**src/rtl/payload_csum_pkg.sv**
```systemverilog
// Shared widths and helpers for the payload checksum accumulator.
package payload_csum_pkg;

  localparam int ACC_W  = 32;
  localparam int CSUM_W = 16;

  // Number of 16-bit words carried by one beat.
  function automatic int lane_cnt(input int data_w);
    return data_w / 16;
  endfunction

endpackage

```
**src/rtl/payload_csum_lane_sum.sv**
```systemverilog
// Per-beat word sum: masks disabled bytes to zero and adds every 16-bit
// word of the beat into a single unsigned lane sum.
module payload_csum_lane_sum
  import payload_csum_pkg::*;
#(
  parameter int DATA_W = 64
) (
  input  logic [DATA_W-1:0]   data,
  input  logic [DATA_W/8-1:0] keep,
  output logic [ACC_W-1:0]    sum
);

  localparam int LANES = lane_cnt(DATA_W);

  logic [DATA_W-1:0] masked;

  // Zero every byte whose enable is low (odd trailing byte pads with zero).
  always_comb begin
    masked = '0;
    for (int i = 0; i < DATA_W/8; i++)
      masked[8*i +: 8] = data[8*i +: 8] & {8{keep[i]}};
  end

  // Add all masked words; at most 32 words so the sum fits comfortably.
  always_comb begin
    sum = '0;
    for (int j = 0; j < LANES; j++)
      sum = sum + ACC_W'(masked[16*j +: 16]);
  end

endmodule

```
**src/rtl/payload_csum_acc.sv**
```systemverilog
// Payload one's-complement checksum accumulator.
// Beat sums are accumulated per packet, folded to 16 bits in two stages
// after the eop beat, and presented with optional hold/overwrite handling.
// Build option: define PAYLOAD_CSUM_INVERT_EN to emit the inverted sum
// (a computed 0x0000 is sent as 0xFFFF).
module payload_csum_acc
  import payload_csum_pkg::*;
#(
  parameter int DATA_W   = 64,
  parameter int HOLD_OUT = 1
) (
  input  logic                clk,
  input  logic                rst,
  input  logic [DATA_W-1:0]   s_data,
  input  logic [DATA_W/8-1:0] s_keep,
  input  logic                s_valid,
  input  logic                s_sop,
  input  logic                s_eop,
  output logic [CSUM_W-1:0]   csum_out,
  output logic                csum_valid,
  input  logic                csum_ready,
  output logic                csum_ovf,
  output logic                pkt_err
);

  localparam logic [0:0] IDLE   = 1'b0;
  localparam logic [0:0] IN_PKT = 1'b1;

  logic [0:0]        state;
  logic [ACC_W-1:0]  acc;
  logic [ACC_W-1:0]  lane_sum;
  logic              pkt_done;
  logic [1:0]        vld_pipe;
  logic [CSUM_W:0]   fold1;
  logic [CSUM_W-1:0] fold2;
  logic [CSUM_W-1:0] result;

  payload_csum_lane_sum #(.DATA_W(DATA_W)) u_lane (
    .data (s_data),
    .keep (s_keep),
    .sum  (lane_sum)
  );

  // A packet completes on any eop beat that belongs to a packet.
  assign pkt_done = s_valid && s_eop && (s_sop || state == IN_PKT);

  // Packet framing and accumulation; sop always restarts the sum.
  always_ff @(posedge clk) begin
    if (rst) begin
      state   <= IDLE;
      acc     <= '0;
      pkt_err <= 1'b0;
    end else begin
      pkt_err <= 1'b0;
      if (s_valid) begin
        if (s_sop) begin
          acc     <= lane_sum;
          state   <= s_eop ? IDLE : IN_PKT;
          pkt_err <= (state == IN_PKT);
        end else if (state == IN_PKT) begin
          acc   <= acc + lane_sum;
          state <= s_eop ? IDLE : IN_PKT;
        end else begin
          pkt_err <= 1'b1;
        end
      end
    end
  end

  // First fold: upper half plus lower half, registered one cycle after eop.
  always_ff @(posedge clk) begin
    if (rst) begin
      vld_pipe <= '0;
      fold1    <= '0;
    end else begin
      vld_pipe <= {vld_pipe[0], pkt_done};
      fold1    <= {1'b0, acc[ACC_W-1:CSUM_W]} + {1'b0, acc[CSUM_W-1:0]};
    end
  end

  // Second fold: the single possible carry can never ripple out again.
  always_comb begin
    fold2 = fold1[CSUM_W-1:0] + {{(CSUM_W-1){1'b0}}, fold1[CSUM_W]};
`ifdef PAYLOAD_CSUM_INVERT_EN
    result = (fold2 == '1) ? '1 : ~fold2;
`else
    result = fold2;
`endif
  end

  // Result register: held until accepted, or a plain pulse when not holding.
  always_ff @(posedge clk) begin
    if (rst) begin
      csum_out   <= '0;
      csum_valid <= 1'b0;
      csum_ovf   <= 1'b0;
    end else if (HOLD_OUT != 0) begin
      csum_ovf <= vld_pipe[1] && csum_valid && !csum_ready;
      if (vld_pipe[1]) begin
        csum_out   <= result;
        csum_valid <= 1'b1;
      end else if (csum_valid && csum_ready) begin
        csum_valid <= 1'b0;
      end
    end else begin
      csum_ovf   <= 1'b0;
      csum_valid <= vld_pipe[1];
      if (vld_pipe[1])
        csum_out <= result;
    end
  end

endmodule
```
**config.mk**
```make
export PLATFORM = asap7
export DESIGN_NAME = payload_csum_acc
export DESIGN_NICKNAME = d
export VERILOG_FILES = /design/src/rtl/payload_csum_pkg.sv /design/src/rtl/payload_csum_lane_sum.sv /design/src/rtl/payload_csum_acc.sv
export SDC_FILE = /design/constraint.sdc
export NUM_CORES = 1
export LEC_CHECK = 0
export BUFFER_PORTS_ARGS = -buffer_cell BUFx2_ASAP7_75t_R
export CELL_PAD_IN_SITES_DETAIL_PLACEMENT = 1
export CELL_PAD_IN_SITES_GLOBAL_PLACEMENT = 1
export CORE_MARGIN = 1
export CORE_UTILIZATION = 32
export CORNER = WC
export CTS_BUF_LIST = BUFx8_ASAP7_75t_R
export DETAILED_ROUTE_END_ITERATION = 10
export GPL_TIMING_DRIVEN = 0
export PLACE_DENSITY = 0.67
export SYNTH_ARGS = -nofsm -noshare
export SYNTH_HDL_FRONTEND = slang
export SYNTH_HIERARCHICAL = 1
export SYNTH_MINIMUM_KEEP_SIZE = 0
export SYNTH_SLANG_ARGS = --single-unit
```
**constraint.sdc**
```tcl
# times in ps, capacitances in fF
create_clock -name clk -period 2490 [get_ports clk]
set_input_delay 498 -clock clk [delete_from_list [all_inputs] [get_ports clk]]
set_output_delay 498 -clock clk [all_outputs]
set_load 1 [all_outputs]
```
==> flow_summary.toml, run 1 <==
[power_and_ir_drop]
vdd_drop_max_v = 0.000414
p_per_area_mw_per_mm2 = 1220
p_leak_nw = 1980

[worst_setup_path]
crit_path_top_delay_cell = "FAx1"
crit_type = "in2reg"
worst_setup_path_start_kind = "primary input"
crit_family = "compound AO/OA/AOI/OAI gates"
r2r_cells = 14
r2r_slack_ps = 1699
crit_path_frequent_cell = "AO32x1"
path_max_fanout = 8
endpoint_kind = "flop"
worstPathArrival_ps = 1841
cp.required_ps = 2565
path_buf_inv = 3
slowest_delay_ps = 126
critical_path_depth = 26

[sta]
finalCritPeriodShare = 0.709
tightestPinTransition_ps = 242
fin_worst_skew_ps = 6.98
clock.fmax_mhz = 566
slew_headroom = 0.245
post-route-min-period_ps = 1766
setup_viol = 0
finalSetupTns_ps = 0
hold_viol = 0
rsz0062_at_grt = "false"
slew_violations = 0

[synthesis]
synthFlopType = "DFFHQNx1"
yosysSeqAreaShare = 0.142
synth.distinct_cells = 49
synth_top_area_share = 0.142
synth_area_sq_um = 146
synth_area_leader_cell = "DFFHQNx1"
synth_top_cells_by_area = "DFFHQNx1, AND2x2, XNOR2x2"
synth_seq_cells = 71
syn_avg_cell_area_sq_um = 0.113
synth_cells = 1285
async_flop_share = 0
yosys_warnings = 33

[clock_tree]
cts_hold_buf = 0
clock_sinks = 71
cts_setup_buffers = 0
cts_buffer_depth = 2
cts_root_buffer = "BUFx8"
cts_buffers = 9
h-tree-depth = 3
cts_tree = "built"
insertion_delay_ps = 82
clkTransAtPathRegs_ps = 27
post_cts_resized = 0

[cells_and_area]
finish.net_count = 1503
multi_input_area_sq_um = 113
num-fill-cells = 2807
syn2layout_area_growth_pct = 10.0
finalInstanceArea_sq_um = 160
drive_gt1_frac = 0.488
num_antenna_cells = 0
regArea_sq_um = 20.7

[floorplanning]
core_area_sq_um = 448
die_h_um = 23.3
die_w_um = 23.3
die-area_sq_um = 545
io_pins = 97
start_util = 0.325
row_count = 78

[status]
status = "complete, no violations"

[hold_path]
holdPathStages = 1
hold_class = "reg2reg"

[global_route]
grtUsageTotal = 0.0820
grt_pass1_wl_um = 5700
overflow = 0
grt_pass1_vias = 11100
grt_max_degree = 15

[placement]
gp_congestion = 0.606
place_area_sq_um = 158
port_buffers = 94
place_hpwl_um = 3030

[routing]
routedWlPerCell_um = 2.36
drc = 0
vias = 11600
drt-pass1-iter-count = 4
drt-initial-drc-count = 204
vias_per_cell = 7.42
ant_nets = 0
routed_wl_um = 3690

[run]
maxCapViolCount = 0
synthesized netlist by cell type (3+ instances only):
| cell | count |
|---|---|
| AND2x2 | 173 |
| INVx1 | 119 |
| BUFx2 | 87 |
| AO21x1 | 77 |
| DFFHQNx1 | 71 |
| NAND2x1 | 68 |
| OR3x1 | 60 |
| XNOR2x2 | 59 |
| AND3x1 | 57 |
| XOR2x2 | 49 |
| OA21x2 | 46 |
| MAJx2 | 45 |
| OR2x2 | 38 |
| OA211x2 | 36 |
| NOR2x1 | 34 |
| AOI21x1 | 28 |
| OAI21x1 | 26 |
| OR4x1 | 25 |
| AND4x1 | 22 |
| FAx1 | 22 |
| AO32x1 | 20 |
| AO221x1 | 16 |
| AO22x1 | 13 |
| OA31x2 | 13 |
| OA22x2 | 10 |
| AOI211x1 | 8 |
| NOR3x1 | 8 |
| OAI22x1 | 7 |
| AOI22x1 | 6 |
| OR5x1 | 5 |
| AND5x1 | 4 |
| BUFx3 | 4 |
| NAND3x1 | 4 |
| XNOR2x1 | 4 |
| AO31x2 | 3 |
| AOI221x1 | 3 |
worst reg2reg max path, stage delays in order, from the launching register on:
cell and delay (ps):
DFFHQNx1 106, INVx1 50, AND2x2 42, FAx1 47, MAJx2 64, MAJx2 59
OR3x1 66, AO21x1 46, BUFx3 42, OAI21x1 44, BUFx3 61, AND3x1 49
AO211x2 35, AO32x1 35, BUFx2 27
flip-flops by register name, summed over array words and instances, names as in the netlist:
| signal | flops |
|---|---|
| acc | 32 |
| csum_out | 16 |
| csum_ovf | 1 |
| csum_valid | 1 |
| fold1 | 17 |
| pkt_err | 1 |
| state | 1 |
| vld_pipe | 2 |
routing by layer:
layer / part of all wire / vias up / wire length, um / global-route usage
M7: 0 / - / 0 / 0
M6: 0 / 0 / 0 / 0
M5: 0.013 / 0 / 48 / 0.0110
M4: 0.062 / 50 / 229 / 0.0166
M3: 0.52 / 436 / 1920 / 0.182
M2: 0.40 / 6491 / 1490 / 0.184
M1: - / 4628 / - / -
metrics by stage:
stage	worst slack (ps)	total power, mW	hold WS (ps)	utilization	instances
floorplan	776	0.157	71.7	-	1298
global placement	649	0.172	71.7	0.352	1548
detailed placement	640	0.173	73.5	0.352	1548
CTS	725	0.196	73.7	0.358	1564
global route	676	0.204	77.4	0.358	1564
finish	724	0.196	73.0	0.358	1564
cell families (layout without fill, tap and decap cells):
| kind of cell | Yosys count | count (layout) | share of synthesized area |
|---|---|---|---|
| AO/OA/AOI/OAI | 319 | 319 | 0.264 |
| XOR/XNOR | 112 | 112 | 0.124 |
| adder cells (fa/ha/maj) | 67 | 67 | 0.0713 |
| buffers and inverters | 213 | 323 | 0.0838 |
| flip-flops | 71 | 71 | 0.142 |
| other | 1 | 14 | 0.000300 |
| AND/OR/NAND/NOR | 502 | 502 | 0.315 |
area by class of cell:
class	instances	area share
Multi-Input combinational cell	1000	0.703
Sequential cell	71	0.129
Buffer	93	0.0433
Timing Repair Buffer	94	0.0427
Inverter	120	0.0328
Tap cell	156	0.0284
Clock buffer	9	0.00981
Clock inverter	7	0.00672
Tie cell	14	0.00382
placed cells by master, fill, tap and decap left out, drive strengths merged, types with 45 or more instances in the layout:
master / instances
BUF: 196
AND2: 173
INV: 125
AO21: 77
DFFHQN: 71
NAND2: 68
XNOR2: 63
OR3: 60
AND3: 57
XOR2: 49
OA21: 46
MAJ: 45
final timing paths:
kind,startpoint,end
worst max-delay path,s_keep[0],acc[31]$_SDFFE_PP0P_
worst min-delay path,vld_pipe[0]$_SDFF_PP0_,vld_pipe[1]$_SDFF_PP0_
worst min register to register,vld_pipe[0]$_SDFF_PP0_,vld_pipe[1]$_SDFF_PP0_
worst max register to register,acc[0]$_SDFFE_PP0P_,acc[22]$_SDFFE_PP0P_
power by group:
part,leakage (nW),internal (mW),switching (mW)
logic,1750,0.0667,0.0685
clock network,40.6,0.0109,0.0126
registers,188,0.0327,0.00292
total,1980,0.110,0.0840
No activity file was read; power rests on OpenSTA's default activity.
==> run 2: changes to the inputs <==
PLACE_DENSITY = 0.7   (was 0.67)
clock period = 1515 ps   (was 2490 ps; I/O delays follow)
==> run 2 against run 1 <==
Against the previous run:
- clock skew decreased by 1.6 ps
- highest routed layer unchanged
- non-clock buffer count increased by 19
- critical endpoint unchanged
- largest cell class unchanged
- sequential share of layout area decreased by 0.15 points
- cell area increased by 1.2%
- first-iteration DRC count increased by 6.4%
- clock power increased by 63%
- final cell count increased by 1.2%
- routed wire length about the same
==> flow_summary.toml, run 2 (same netlist as run 1, synthesis figures left out) <==
[status]
status = "complete, no violations"

[floorplanning]
core_area_sq_um = 448
die-area_sq_um = 545
start_util = 0.325
row_count = 78
io_pins = 97
die_h_um = 23.3
die_w_um = 23.3

[power_and_ir_drop]
p_per_area_mw_per_mm2 = 2000
p_total_mw = 0.325
p_leak_nw = 2030
vdd_drop_max_v = 0.000587

[cells_and_area]
layout_common_cells = "BUFx2, AND2x2, INVx1"
largest-register = "acc"
num-fill-cells = 2762
num_antenna_cells = 0
largest_reg_flops = 32
finalInstanceArea_sq_um = 162
multi_input_area_sq_um = 113
finish.net_count = 1522
final_common_cell = "BUFx2"
syn2layout_area_growth_pct = 11.3
reg.largest.list = "acc (32), fold1 (17), csum_out (16)"
drive_gt1_frac = 0.498
regArea_sq_um = 20.7

[routing]
routed_wl_um = 3690
wl_m4_um = 239
drt-initial-drc-count = 217
m3_wirelength_um = 1900
wl_m2_um = 1490
ant_nets = 0
drc = 0
drt-pass1-iter-count = 4
routedWlPerCell_um = 2.33
top_layer = "M5"
vias_per_cell = 7.44
vias = 11800

[clock_tree]
clock_sinks = 71
cts_root_buffer = "BUFx8"
cts_tree = "built"
cts_buffers = 9
clkTransAtPathRegs_ps = 28
h-tree-depth = 3
cts_hold_buf = 0
insertion_delay_ps = 80
cts_buffer_depth = 2

[sta]
setup_slack_ps = 32.0
setup_viol = 0
clock.fmax_mhz = 674
tightestPinTransition_ps = 178
slew_violations = 0
hold_viol = 0
finalCritPeriodShare = 0.979
fin_worst_skew_ps = 5.38
slew_headroom = 0.444
post-route-min-period_ps = 1483

[worst_setup_path]
endpoint_kind = "flop"
worstPathArrival_ps = 1557
cp.required_ps = 1589
worst_setup_path_start_kind = "primary input"
path_max_fanout = 8
crit_type = "in2reg"

[global_route]
overflow = 0
grtUsageTotal = 0.0815
grt_pass1_wl_um = 5680
grt_pass1_vias = 11100
grt_max_degree = 15

[placement]
place_area_sq_um = 158
place_hpwl_um = 3000
gp_congestion = 0.609
port_buffers = 94
post-place-ws_ps = -134

[run]
maxCapViolCount = 0

[hold_path]
hold_class = "reg2reg"
## run 2: cell count changes in the layout (fill, tap and decap cells not counted), sizes merged
| cell | before | now |
|---|---|---|
| BUF | 196 | 215 |
| INV | 125 | 126 |
| CKINVDC | 2 | 1 |
## run 2: area by class of cell
| type | count | share of cell area |
|---|---|---|
| multi-input cells | 1000 | 0.697 |
| clock inverters | 7 | 0.00557 |
| flip-flops and latches | 71 | 0.128 |
| inverters | 120 | 0.0326 |
| well taps | 156 | 0.0280 |
| repair buffers | 114 | 0.0531 |
| plain buffers | 92 | 0.0429 |
| tie cells | 14 | 0.00377 |
| clock buffers | 9 | 0.00970 |
## run 2: worst max-delay path, cell delays in order
cell and delay [ps]:
BUFx2 35, AND2x2 41, FAx1 147, XOR2x2 87, AND2x2 37, AO222x2 69, XOR2x2 48, MAJx2 43
AO33x2 61, MAJx2 43, AO21x1 39, AO32x1 55, AO32x1 56, XOR2x2 59, AO22x2 47, AO221x1 51
AND2x2 41, AO221x1 55, OR4x1 80, AND4x1 37, OR3x1 41, AO32x1 45, BUFx2 29
## run 2: layer usage
layer / GRT usage / up-vias
M7: 0 / -
M6: 0 / 0
M5: 0.0131 / 0
M4: 0.0165 / 52
M3: 0.178 / 443
M2: 0.184 / 6620
M1: - / 4664
## run 2: worst paths after layout
check                               from                     end  slack, ps  cells after the start
setup / recovery               s_keep[3]    acc[31]$_SDFFE_PP0P_         32                     23
hold / removal    vld_pipe[0]$_SDFF_PP0_  vld_pipe[1]$_SDFF_PP0_         69                      1
setup reg to reg     acc[0]$_SDFFE_PP0P_    acc[22]$_SDFFE_PP0P_        725                     14
hold reg to reg   vld_pipe[0]$_SDFF_PP0_  vld_pipe[1]$_SDFF_PP0_         69                      1
## run 2: through the flow
step / hold WS (ps) / cells / util / TNS, ps
2_1_floorplan: 71.7 / 1298 / - / 0
3_3_place_gp: 72.5 / 1548 / 0.352 / -1583
3_5_place_dp: 72.6 / 1548 / 0.352 / -1808
4_1_cts: 69.0 / 1572 / 0.359 / 0
5_1_grt: 74.2 / 1583 / 0.362 / -2.25
6_report: 68.8 / 1583 / 0.362 / 0
## run 2: timing repair
item                       CTS  global route
pin swaps                    4            17
gates resized for setup      0            13
setup buffers                8            12
setup endpoints to repair   14            13
## run 2: where the power goes
| group | internal (mW) | switching, mW |
|---|---|---|
| registers | 0.0538 | 0.00481 |
| logic | 0.112 | 0.114 |
| clock network | 0.0181 | 0.0203 |
| total | 0.184 | 0.139 |
